==> config.mk <==
export PLATFORM = ihp-sg13g2
export DESIGN_NAME = spi_target
export DESIGN_NICKNAME = d
export VERILOG_FILES = /design/src/rtl/spi_pkg.sv /design/src/rtl/spi_target_sync_fifo.sv /design/src/rtl/spi_target.sv
export SDC_FILE = /design/constraint.sdc
export NUM_CORES = 1
export LEC_CHECK = 0
export ABC_CLOCK_PERIOD_IN_PS = 2600
export BUFFER_PORTS_ARGS = -buffer_cell sg13g2_buf_2
export CORE_MARGIN = 20
export CORE_UTILIZATION = 64
export DETAILED_ROUTE_END_ITERATION = 16
export GPL_TIMING_DRIVEN = 0
export PLACE_DENSITY = 0.92
export SYNTH_ARGS = -nofsm -noshare
export SYNTH_HDL_FRONTEND = slang
export SYNTH_SLANG_ARGS = --single-unit
==> constraint.sdc <==
create_clock -name clk -period 2.6 [get_ports clk]
set_clock_uncertainty 0.2 [all_clocks]
set_input_delay 0.52 -clock clk [delete_from_list [all_inputs] [get_ports clk]]
set_output_delay 0.52 -clock clk [all_outputs]
set_load 0.05 [all_outputs]
==> src/rtl/spi_pkg.sv <==
// Shared definitions for the SPI target: register map, STATUS/CTRL bit
// positions and the frame state type.
package spi_pkg;

   localparam logic [1:0] REG_DATA   = 2'd0;
   localparam logic [1:0] REG_CTRL   = 2'd1;
   localparam logic [1:0] REG_STATUS = 2'd2;
   localparam logic [1:0] REG_LEVEL  = 2'd3;

   localparam int ST_TX_FULL  = 0;
   localparam int ST_TX_EMPTY = 1;
   localparam int ST_RX_FULL  = 2;
   localparam int ST_RX_EMPTY = 3;
   localparam int ST_RX_OVF   = 4;
   localparam int ST_TX_UDR   = 5;

   localparam int CTRL_CPOL   = 0;
   localparam int CTRL_CPHA   = 1;
   localparam int CTRL_IRQ_EN = 2;

   typedef enum logic {
      IDLE   = 1'b0,
      ACTIVE = 1'b1
   } spi_tgt_state_t;

endpackage

==> src/rtl/spi_target_sync_fifo.sv <==
// Single-clock FIFO with registered pop data: dout shows the popped entry
// from the cycle after the pop. A push into a full FIFO is accepted only
// when a pop happens in the same cycle.
module sync_fifo #(
   parameter int WIDTH = 8,
   parameter int DEPTH = 8
) (
   input  logic                     clk,
   input  logic                     rst,
   input  logic                     push,
   input  logic [WIDTH-1:0]         din,
   input  logic                     pop,
   output logic [WIDTH-1:0]         dout,
   output logic                     full,
   output logic                     empty,
   output logic [$clog2(DEPTH):0]   count
);

   localparam int AW = $clog2(DEPTH);

   logic [WIDTH-1:0] mem [DEPTH];
   logic [AW-1:0]    wr_ptr;
   logic [AW-1:0]    rd_ptr;
   logic             do_push;
   logic             do_pop;

   assign full    = (count == (AW+1)'(DEPTH));
   assign empty   = (count == (AW+1)'(0));
   assign do_pop  = pop & ~empty;
   assign do_push = push & (~full | do_pop);

   // storage array write
   always_ff @(posedge clk) begin
      if (do_push) begin
         mem[wr_ptr] <= din;
      end
   end

   // pointers, occupancy and registered read data
   always_ff @(posedge clk) begin
      if (rst) begin
         wr_ptr <= {AW{1'b0}};
         rd_ptr <= {AW{1'b0}};
         count  <= {(AW+1){1'b0}};
         dout   <= {WIDTH{1'b0}};
      end else begin
         if (do_push) begin
            wr_ptr <= wr_ptr + AW'(1);
         end
         if (do_pop) begin
            rd_ptr <= rd_ptr + AW'(1);
            dout   <= mem[rd_ptr];
         end
         case ({do_push, do_pop})
            2'b10:   count <= count + (AW+1)'(1);
            2'b01:   count <= count - (AW+1)'(1);
            default: count <= count;
         endcase
      end
   end

endmodule

==> src/rtl/spi_target.sv <==
// SPI target endpoint: oversamples an external SPI master in the clk domain,
// moves bytes between the wire and RX/TX FIFOs, and exposes the FIFOs plus
// control/status to software through a Wishbone classic slave port.
module spi_target import spi_pkg::*; #(
   parameter int FIFO_DEPTH = 8
) (
   input  logic        clk,
   input  logic        rst,
   input  logic        sclk_i,
   input  logic        cs_n_i,
   input  logic        mosi_i,
   output logic        miso_o,
   output logic        miso_oe_o,
   input  logic        cyc_i,
   input  logic        stb_i,
   input  logic        we_i,
   input  logic [3:0]  adr_i,
   input  logic [31:0] dat_i,
   output logic [31:0] dat_o,
   output logic        ack_o,
   output logic        err_o,
   output logic        irq_o
);

   localparam int CW = $clog2(FIFO_DEPTH) + 1;

   logic [2:0] sclk_sync, cs_sync;
   logic [1:0] mosi_sync;
   logic sclk_rise, sclk_fall, cs_fall, cs_rise;
   logic lead_edge, trail_edge;
   spi_tgt_state_t state, next_state;
   logic start, in_frame, spi_sample, spi_shift, need_load;
   logic cpol_f, cpha_f, primed, load_pend, load_zero, load_drive, miso;
   logic [2:0] bit_cnt;
   logic [7:0] rx_shift, tx_shift, rx_din, load_byte;
   logic rx_push, rx_pop, rx_full, rx_empty, tx_push, tx_pop, tx_full, tx_empty;
   logic [7:0] rx_dout, tx_dout;
   logic [CW-1:0] rx_count, tx_count;
   logic ovf_set, udr_set, w1c_ovf, w1c_udr, req, rd_pending;
   logic [2:0] ctrl;
   logic rx_ovf, tx_udr;
   logic [31:0] dat_r, status, level;
   logic unused_bits;

   assign unused_bits = ^{adr_i[1:0], dat_i[31:8]};

   // two-flop synchronizers; the third sclk/cs flop only feeds edge detection
   always_ff @(posedge clk) begin
      if (rst) begin
         sclk_sync <= 3'b000;
         cs_sync   <= 3'b000;
         mosi_sync <= 2'b00;
      end else begin
         sclk_sync <= {sclk_sync[1:0], sclk_i};
         cs_sync   <= {cs_sync[1:0], cs_n_i};
         mosi_sync <= {mosi_sync[0], mosi_i};
      end
   end

   assign sclk_rise  = sclk_sync[1] & ~sclk_sync[2];
   assign sclk_fall  = ~sclk_sync[1] & sclk_sync[2];
   assign cs_fall    = ~cs_sync[1] & cs_sync[2];
   assign cs_rise    = cs_sync[1] & ~cs_sync[2];
   assign lead_edge  = cpol_f ? sclk_fall : sclk_rise;
   assign trail_edge = cpol_f ? sclk_rise : sclk_fall;

   // frame state register
   always_ff @(posedge clk) begin
      if (rst) begin
         state <= IDLE;
      end else begin
         state <= next_state;
      end
   end

   // frame state transitions: chip select alone opens and closes a frame
   always_comb begin
      next_state = state;
      case (state)
         IDLE:    if (cs_fall) next_state = ACTIVE; else next_state = IDLE;
         ACTIVE:  if (cs_rise) next_state = IDLE;   else next_state = ACTIVE;
         default: next_state = IDLE;
      endcase
   end

   assign start      = (state == IDLE) & cs_fall;
   assign in_frame   = (state == ACTIVE) & ~cs_rise;
   assign spi_sample = in_frame & (cpha_f ? trail_edge : lead_edge);
   assign spi_shift  = in_frame & (cpha_f ? lead_edge : trail_edge);
   // a new TX byte is fetched at frame start and on the first shift edge of
   // each later byte; a CPHA=1 byte fetched at frame start is "primed"
   assign need_load  = start | (spi_shift & (bit_cnt == 3'd0) & ~primed);
   assign tx_pop     = need_load & ~tx_empty;
   assign udr_set    = need_load & tx_empty;
   assign rx_din     = {rx_shift[6:0], mosi_sync[1]};
   assign rx_push    = spi_sample & (bit_cnt == 3'd7) & (~rx_full | rx_pop);
   assign ovf_set    = spi_sample & (bit_cnt == 3'd7) & rx_full & ~rx_pop;
   assign load_byte  = load_zero ? 8'h00 : tx_dout;
   assign miso_o     = miso;
   assign miso_oe_o  = (state == ACTIVE);

   // bit engine: mode capture, shift registers, bit counter and MISO drive;
   // FIFO pop data lands one cycle after the pop, hence the load_pend stage
   always_ff @(posedge clk) begin
      if (rst) begin
         cpol_f <= 1'b0; cpha_f <= 1'b0; primed <= 1'b0;
         load_pend <= 1'b0; load_zero <= 1'b0; load_drive <= 1'b0;
         bit_cnt <= 3'd0; rx_shift <= 8'h00; tx_shift <= 8'h00; miso <= 1'b0;
      end else begin
         load_pend  <= need_load;
         load_zero  <= tx_empty;
         load_drive <= start ? ~ctrl[CTRL_CPHA] : 1'b1;
         if (start) begin
            cpol_f  <= ctrl[CTRL_CPOL];
            cpha_f  <= ctrl[CTRL_CPHA];
            primed  <= ctrl[CTRL_CPHA];
            bit_cnt <= 3'd0;
         end else if (spi_sample) begin
            rx_shift <= rx_din;
            bit_cnt  <= bit_cnt + 3'd1;
         end
         if (load_pend) begin
            if (load_drive) begin
               miso     <= load_byte[7];
               tx_shift <= {load_byte[6:0], 1'b0};
            end else begin
               tx_shift <= load_byte;
            end
         end else if (spi_shift & ~need_load) begin
            miso     <= tx_shift[7];
            tx_shift <= {tx_shift[6:0], 1'b0};
            primed   <= 1'b0;
         end
      end
   end

   sync_fifo #(.WIDTH(8), .DEPTH(FIFO_DEPTH)) u_rx_fifo (
      .clk(clk), .rst(rst), .push(rx_push), .din(rx_din), .pop(rx_pop),
      .dout(rx_dout), .full(rx_full), .empty(rx_empty), .count(rx_count)
   );

   sync_fifo #(.WIDTH(8), .DEPTH(FIFO_DEPTH)) u_tx_fifo (
      .clk(clk), .rst(rst), .push(tx_push), .din(dat_i[7:0]), .pop(tx_pop),
      .dout(tx_dout), .full(tx_full), .empty(tx_empty), .count(tx_count)
   );

   // a request is taken only when no response is on the bus this cycle
   assign req     = cyc_i & stb_i & ~ack_o & ~err_o;
   assign tx_push = req & we_i & (adr_i[3:2] == REG_DATA) & ~tx_full;
   assign rx_pop  = req & ~we_i & (adr_i[3:2] == REG_DATA) & ~rx_empty;
   assign w1c_ovf = req & we_i & (adr_i[3:2] == REG_STATUS) & dat_i[ST_RX_OVF];
   assign w1c_udr = req & we_i & (adr_i[3:2] == REG_STATUS) & dat_i[ST_TX_UDR];
   assign status  = {26'd0, tx_udr, rx_ovf, rx_empty, rx_full, tx_empty, tx_full};
   assign level   = {16'd0, 8'(tx_count), 8'(rx_count)};
   // popped RX data arrives from the FIFO's registered output with the ack
   assign dat_o   = rd_pending ? {24'd0, rx_dout} : dat_r;

   // Wishbone decode, control register, sticky flags and interrupt
   always_ff @(posedge clk) begin
      if (rst) begin
         ack_o <= 1'b0; err_o <= 1'b0; dat_r <= 32'd0; rd_pending <= 1'b0;
         ctrl <= 3'd0; rx_ovf <= 1'b0; tx_udr <= 1'b0; irq_o <= 1'b0;
      end else begin
         ack_o      <= 1'b0;
         err_o      <= 1'b0;
         dat_r      <= 32'd0;
         rd_pending <= 1'b0;
         rx_ovf     <= ovf_set | (rx_ovf & ~w1c_ovf);
         tx_udr     <= udr_set | (tx_udr & ~w1c_udr);
         irq_o      <= ctrl[CTRL_IRQ_EN] & (~rx_empty | rx_ovf | tx_udr);
         if (req) begin
            case (adr_i[3:2])
               REG_DATA: begin
                  if (we_i) begin
                     ack_o <= ~tx_full;
                     err_o <= tx_full;
                  end else begin
                     ack_o      <= ~rx_empty;
                     err_o      <= rx_empty;
                     rd_pending <= ~rx_empty;
                  end
               end
               REG_CTRL: begin
                  ack_o <= 1'b1;
                  if (we_i) ctrl <= dat_i[2:0];
                  else      dat_r <= {29'd0, ctrl};
               end
               REG_STATUS: begin
                  ack_o <= 1'b1;
                  if (!we_i) dat_r <= status;
               end
               REG_LEVEL: begin
                  ack_o <= 1'b1;
                  if (!we_i) dat_r <= level;
               end
               default: ack_o <= 1'b1;
            endcase
         end
      end
   end

endmodule

==> flow_summary_export.csv, run 1 <==
group,metric,value,unit
synth,synth_mux_area_share,23.1,%
placement,io_buffers,22,
grt,grt_usage,10.0,%
synth,synth-main-ff-cell,"dfrbpq_1",
pwr,p_leak,574,nW
finish,fin_cells,1215,
synth,synth_compound_area_share,3.11,%
detailed_routing,ant_nets,0,
synth,netlist_area,19200,sq um
detailed_routing,drtPass1Iterations,5,
synth,ys_ff_latch,217,
critical_path,cp_data_arrival_time,2.12,ns
clocking,clk_latency,0.30,ns
synth,yosysMostFrequentCell,"dfrbpq_1",
critical_path,slowest_stage,"buf_1",
critical_path,path_max_fanout,8,
floorplanning,boundaryPins,81,
critical_path,cp_num_buf_inv,4,
detailed_routing,wl_per_cell,28.4,microns
placement,routabilityCongestion,0.488,
clocking,clockRootBuffer,"buf_8",
clocking,cts.sinks,217,
timing,tightestPinTransition,0.456,ns
critical_path,cp.required,2.59,ns
timing,setup_violations,0,
synth,synth-xor-area-share,0.758,%
timing,hold_viol_final,0,
clocking,postCtsSetupBuffers,0,
floorplanning,initial_utilization,65.2,%
finish,drive_gt1_share,8.56,%
timing,min_period,2.14,ns
status,outcome,"finished, final reports clean",
finish,nets,1259,
floorplanning,die_y,213,microns
detailed_routing,drt_iter0_drc,409,
detailed_routing,remaining_drc_errors,0,
critical_path,end_kind,"flip-flop",
grt,grt_pass1_wl,53000,microns
clocking,cts-resized-gates,0,
synth,yosys.area.top_type,"dfrbpq_1",
timing,drv_fanout,0,
timing,tns,0,ns
timing,slew_headroom,81.8,%
synth,synth_top_area_share,55.5,%
timing,rsz0062_at_grt,"false",
clocking,hold_buffers,0,
detailed_routing,totalWireLength,34500,microns
synth,synth_seq_area_share,55.5,%
placement,dp_hpwl,25400,microns
clocking,clk_pin_slew,0.03,ns
synth,yosys_warnings,1,
pwr,power_density,330,nW/um^2
clocking,cts_tree,"built",
synth,netlist_top_cells_count,"217 x dfrbpq_1, 177 x mux2_1, 71 x nor2_1",
timing,final_max_slew_viol_count,0,
detailed_routing,vias_per_cell,6.00,
grt,grt_max_degree,9,
synth,synthCells,872,
floorplanning,rows,45,
timing,max_freq,468,MHz
grt,grt_pass1_vias,7399,
timing,postLayoutSetupSlackWorst,0.464,ns
finish,area_growth,19.4,%
floorplanning,n_tap_cell,0,
min_path,min_path_type,"reg2reg",
timing,timing.final.crit_share,82.2,%
pwr,peakVddDrop,4.63,mV
synth,synth.distinct_cells,36,
floorplanning,die-area,45400,sq um
critical_path,path_class,"reg2reg",
critical_path,crit_chain,"buf_2 -> buf_1 -> buf_2 -> buf_1 -> mux4_1 -> mux2_1 -> nor2_1 -> nor3_1",
clocking,cts_buffers,33,
grt,grt_antenna_before_repair,0,
critical_path,critical-path-top-delay-family,"buffers and inverters",
job,maxCapViolations,0,
critical_path,critPathMaxStageDelay,0.34,ns
clocking,h-tree-depth,2,
synth,synth_comb_area_leader,"multiplexers",
synth,synth.avg_cell_area,22.0,sq um
critical_path,crit_path_start_kind,"flip-flop",
clocking,cts_buffer_depth,3,
placement,place_ws,0.331,ns
placement,post-place-cells,1180,
floorplanning,die_w,213,microns
floorplanning,core_area,29400,sq um
finish,antenna_cells,0,
synth,synthTopCellsByArea,"dfrbpq_1 56%, mux2_1 17%, mux4_1 6.4%, nor2_1 2.7%, buf_1 2.6%",
timing,whs,0.0596,ns
detailed_routing,vias,7294,
synth,synth-simple-area-share,12.0,%
grt,overflow,0,
-- path summary, 6_finish.rpt --
kind	endpoint	cells after the start	start	slack, ns
max	u_rx_fifo.dout[5]$_SDFFE_PP0P_	8	u_rx_fifo.rd_ptr[0]$_SDFFE_PP0P_	0.46
min	sclk_sync[1]$_SDFF_PP0_	1	sclk_sync[0]$_SDFF_PP0_	0.06
max reg2reg	u_rx_fifo.dout[5]$_SDFFE_PP0P_	8	u_rx_fifo.rd_ptr[0]$_SDFFE_PP0P_	0.46
min reg2reg	sclk_sync[1]$_SDFF_PP0_	1	sclk_sync[0]$_SDFF_PP0_	0.06
-- layout by cell type (no fill, tap or decap), types with 4 or more instances in the layout --
cell	instances
xnor2_1	7
and2_1	13
buf_1	120
buf_16	29
buf_8	8
buf_2	48
nand2_1	23
nand3_1	9
and3_1	9
mux4_1	32
tielo	20
nor4_1	9
o21ai_1	19
a21oi_1	21
and4_1	6
mux2_1	177
a22oi_1	7
nor2b_1	35
nand4_1	14
dfrbpq_1	217
a221oi_1	8
tiehi	217
inv_1	14
nand2b_1	10
nor2_2	4
buf_4	11
nor3_1	40
nor2_1	71
-- worst register-to-register path, delay by kind of cell, from the launching register on --
| family | cells | stage delay [ns] |
|---|---|---|
| buffers and inverters | 4 | 1.00 |
| flip-flops | 1 | 0.17 |
| multiplexers | 2 | 0.48 |
| AND/OR/NAND/NOR | 2 | 0.16 |
-- where the power goes --
group          internal (mW)  switching, mW
combinational         0.0951          0.159
sequential              4.58         0.0199
clock                   1.75          0.930
total                   6.43           1.11
-- through the flow --
stage,util (%),area (sq um),power [mW]
2_1_floorplan,-,20900,4.83
3_3_place_gp,71.6,21100,4.86
3_5_place_dp,72.9,21400,4.88
4_1_cts,77.8,22900,7.54
5_1_grt,77.8,22900,7.68
6_report,77.8,22900,7.54
-- flip-flops by register name (all words and copies together), names as in the netlist, 2 cells and up --
name and cells:
sclk_sync 3, u_tx_fifo.count 4, u_tx_fifo.wr_ptr 3, mosi_sync 2, u_tx_fifo.rd_ptr 3, rx_shift 7, u_tx_fifo.mem 64, u_rx_fifo.mem 64
u_rx_fifo.wr_ptr 3, cs_sync 3, dat_r 10, u_rx_fifo.dout 8, ctrl 3, bit_cnt 3, u_tx_fifo.dout 8, tx_shift 8
u_rx_fifo.rd_ptr 3, u_rx_fifo.count 4
-- cell families after synthesis --
family,after synthesis
AO/OA/AOI/OAI,58
XOR/XNOR,10
buffers and inverters,122
flip-flops,217
multiplexers,209
other,2
AND/OR/NAND/NOR,254
-- area by class of cell --
class / count / area [sq um]
sequential: 217 / 10600
multi-input combinational: 531 / 7470
fill: 1061 / 6530
tie: 237 / 1720
clock buffer: 34 / 1430
buffer: 109 / 967
timing repair buffer: 73 / 570
inverter: 13 / 70.8
clock inverter: 1 / 5.44
-- metal layers --
layer	vias to the layer above	routed length [microns]	track usage [%]
Metal5	-	24	0
Metal4	6	1350	0.354
Metal3	240	13700	14.3
Metal2	3339	19400	27.0
Metal1	3709	-	-
Power figures use the tool's default switching activity.
==> run 2, diff against run 1 <==
Settings changed: ABC_CLOCK_PERIOD_IN_PS 2600 to 1700, CORE_UTILIZATION 64 to 54, PLACE_DENSITY 0.92 to 0.83.
Clock period 2.6 ns to 1.7 ns, I/O delays scaled along.
==> run 2 against run 1 <==
  * Flip-flop and latch count stayed put
  * Critical endpoint is now u_rx_fifo.mem[5][2]$_DFFE_PP_
  * Sequential power is 53% higher
  * Worst hold slack lost 0.0071 ns
  * Critical path depth is 1 higher
  * Highest routed layer is now Metal4
  * Global-route usage shrank 1.3 points
==> flow_summary_export.csv, run 2 (synthesized netlist as in run 1, its figures left out) <==
group,metric,value,unit
finish,antenna_cells,0,
finish,largestRegisters,"u_rx_fifo.mem x64, u_tx_fifo.mem x64, dat_r x10",
timing,hold_viol_final,0,
detailed_routing,ant_nets,0,
placement,place_ws,-0.436,ns
grt,grt_pass1_wl,53000,microns
floorplanning,die-area,52100,sq um
clocking,cts_buffer_depth,3,
finish,area_growth,21.6,%
critical_path,critical-path-top-delay-family,"buffers and inverters",
detailed_routing,wl_per_cell,28.1,microns
critical_path,end_kind,"flip-flop",
clocking,cts_buffers,33,
floorplanning,boundaryPins,81,
placement,routabilityCongestion,0.479,
critical_path,cp.required,1.68,ns
critical_path,path_common_cell,"buf_8",
floorplanning,core_area,34900,sq um
pwr,fin_total_pwr,11.6,mW
status,outcome,"finished, final reports clean",
timing,max_freq,597,MHz
critical_path,r2r_slack,0.03,ns
placement,dp_hpwl,25200,microns
critical_path,cp_num_buf_inv,4,
critical_path,cp_data_arrival_time,1.65,ns
grt,grt_antenna_before_repair,0,
grt,grt_max_degree,9,
timing,whs,0.0525,ns
timing,rsz0062_at_grt,"true",
timing,timing.final.crit_share,98.4,%
clocking,clockRootBuffer,"buf_8",
finish,nFillCells,1513,
detailed_routing,drt_iter0_drc,400,
clocking,cts_tree,"built",
clocking,clk_latency,0.30,ns
clocking,h-tree-depth,2,
critical_path,critPathMaxStageDelay,0.20,ns
critical_path,slowest_stage,"mux2_1",
job,maxCapViolations,0,
detailed_routing,remaining_drc_errors,0,
clocking,clk_pin_slew,0.03,ns
floorplanning,die_y,228,microns
finish,final_cell_mix,"217 x tiehi, 215 x dfrbpq_1, 176 x mux2_1, 111 x buf_1, 71 x nor2_1",
pwr,power_density,496,nW/um^2
detailed_routing,vias_per_cell,5.92,
pwr,p_leak,885,nW
detailed_routing,drt-metal2-wl,19400,microns
timing,setup_violations,0,
pwr,peakVddDrop,7.85,mV
critical_path,path_max_fanout,8,
timing,min_period,1.67,ns
clocking,cts.sinks,217,
detailed_routing,vias,7262,
timing,postLayoutSetupSlackWorst,0.0264,ns
critical_path,crit_path_start_kind,"flip-flop",
grt,grt_usage,8.73,%
finish,final_common_cell,"tiehi",
critical_path,crit_chain,"xnor2_1 -> mux2_1 -> buf_4 -> nor3_2 -> buf_8 -> buf_8 -> and4_1 -> buf_8 -> mux2_1",
timing,tightestPinTransition,0.348,ns
timing,final_max_slew_viol_count,0,
critical_path,path_class,"reg2reg",
placement,io_buffers,22,
grt,overflow,0,
detailed_routing,wl_metal4,1380,microns
floorplanning,initial_utilization,55.0,%
detailed_routing,totalWireLength,34500,microns
floorplanning,n_tap_cell,0,
timing,drv_fanout,0,
detailed_routing,drtPass1Iterations,5,
finish,nets,1271,
timing,tns,0,ns
finish,drive_gt1_share,11.2,%
grt,grt_pass1_vias,7546,
timing,slew_headroom,86.1,%
min_path,min_path_type,"in2reg",
detailed_routing,dr_wl_metal3,13800,microns
floorplanning,rows,49,
floorplanning,die_w,228,microns
[run 2: cell types whose count changed in the layout (fill, tap and decap cells not counted), moves of 2 or more]
cell and delta:
buf_1 -9, buf_4 +8, buf_8 +9, dfrbpq_1 -2
dfrbpq_2 +2, dlygate4sd3_1 +3, nor4_1 -7, nor4_2 +7
[run 2: worst min-delay path: cells and delay by family]
| family | cells | cell delay, ns |
|---|---|---|
| simple gates | 1 | 0.05 |
| buf+inv | 1 | 0.06 |
| compound gates | 1 | 0.06 |
[run 2: final cells by class]
| class | instances | area, sq um | area share, % |
|---|---|---|---|
| plain buffers | 104 | 1050 | 4.50 |
| clock buffers | 34 | 1430 | 6.15 |
| clock inverters | 1 | 5.44 | 0.0234 |
| inverters | 13 | 70.8 | 0.304 |
| multi-input cells | 531 | 7570 | 32.5 |
| flip-flops and latches | 217 | 10600 | 45.7 |
| tie cells | 237 | 1720 | 7.38 |
| repair buffers | 90 | 809 | 3.47 |
[run 2: what timing repair did]
| item | in CTS | in global routing |
|---|---|---|
| resized for setup | 27 | 32 |
| endpoints found under the setup margin | 83 | 147 |
| pin swaps | 4 | 9 |
| endpoints found under the hold margin | 3 | 0 |
| setup buffers | 5 | 9 |
| hold buffers | 3 | 0 |
[run 2: routing by layer]
layer | vias to the layer above | global-route usage (%) | share of wire, %
Metal3 | 201 | 12.7 | 40
Metal4 | 0 | 0.482 | 4.0
Metal5 | - | 0 | 0
Metal2 | 3325 | 23.0 | 56
Metal1 | 3736 | - | -
[run 2: final timing paths]
kind                              start                             to  depth (start not counted)
setup / recovery    cpha_f$_SDFFE_PP0P_  u_rx_fifo.mem[5][2]$_DFFE_PP_                          9
hold / removal                 adr_i[2]            dat_r[2]$_SDFF_PP0_                          3
setup reg to reg    cpha_f$_SDFFE_PP0P_  u_rx_fifo.mem[5][2]$_DFFE_PP_                          9
hold reg to reg   cs_sync[0]$_SDFF_PP0_          cs_sync[1]$_SDFF_PP0_                          1
[run 2: metrics by stage]
step,cells,instance area (sq um),utilization (%)
2_1_floorplan,1107,20900,-
3_3_place_gp,1129,21100,60.4
3_5_place_dp,1180,21400,61.5
4_1_cts,1223,23100,66.2
5_1_grt,1227,23300,66.8
6_report,1227,23300,66.8
[run 2: report_power, final]
part	internal, mW	total (mW)	switching, mW
Clock	2.68	4.12	1.44
Combinational	0.151	0.395	0.243
Sequential	7.01	7.04	0.0277
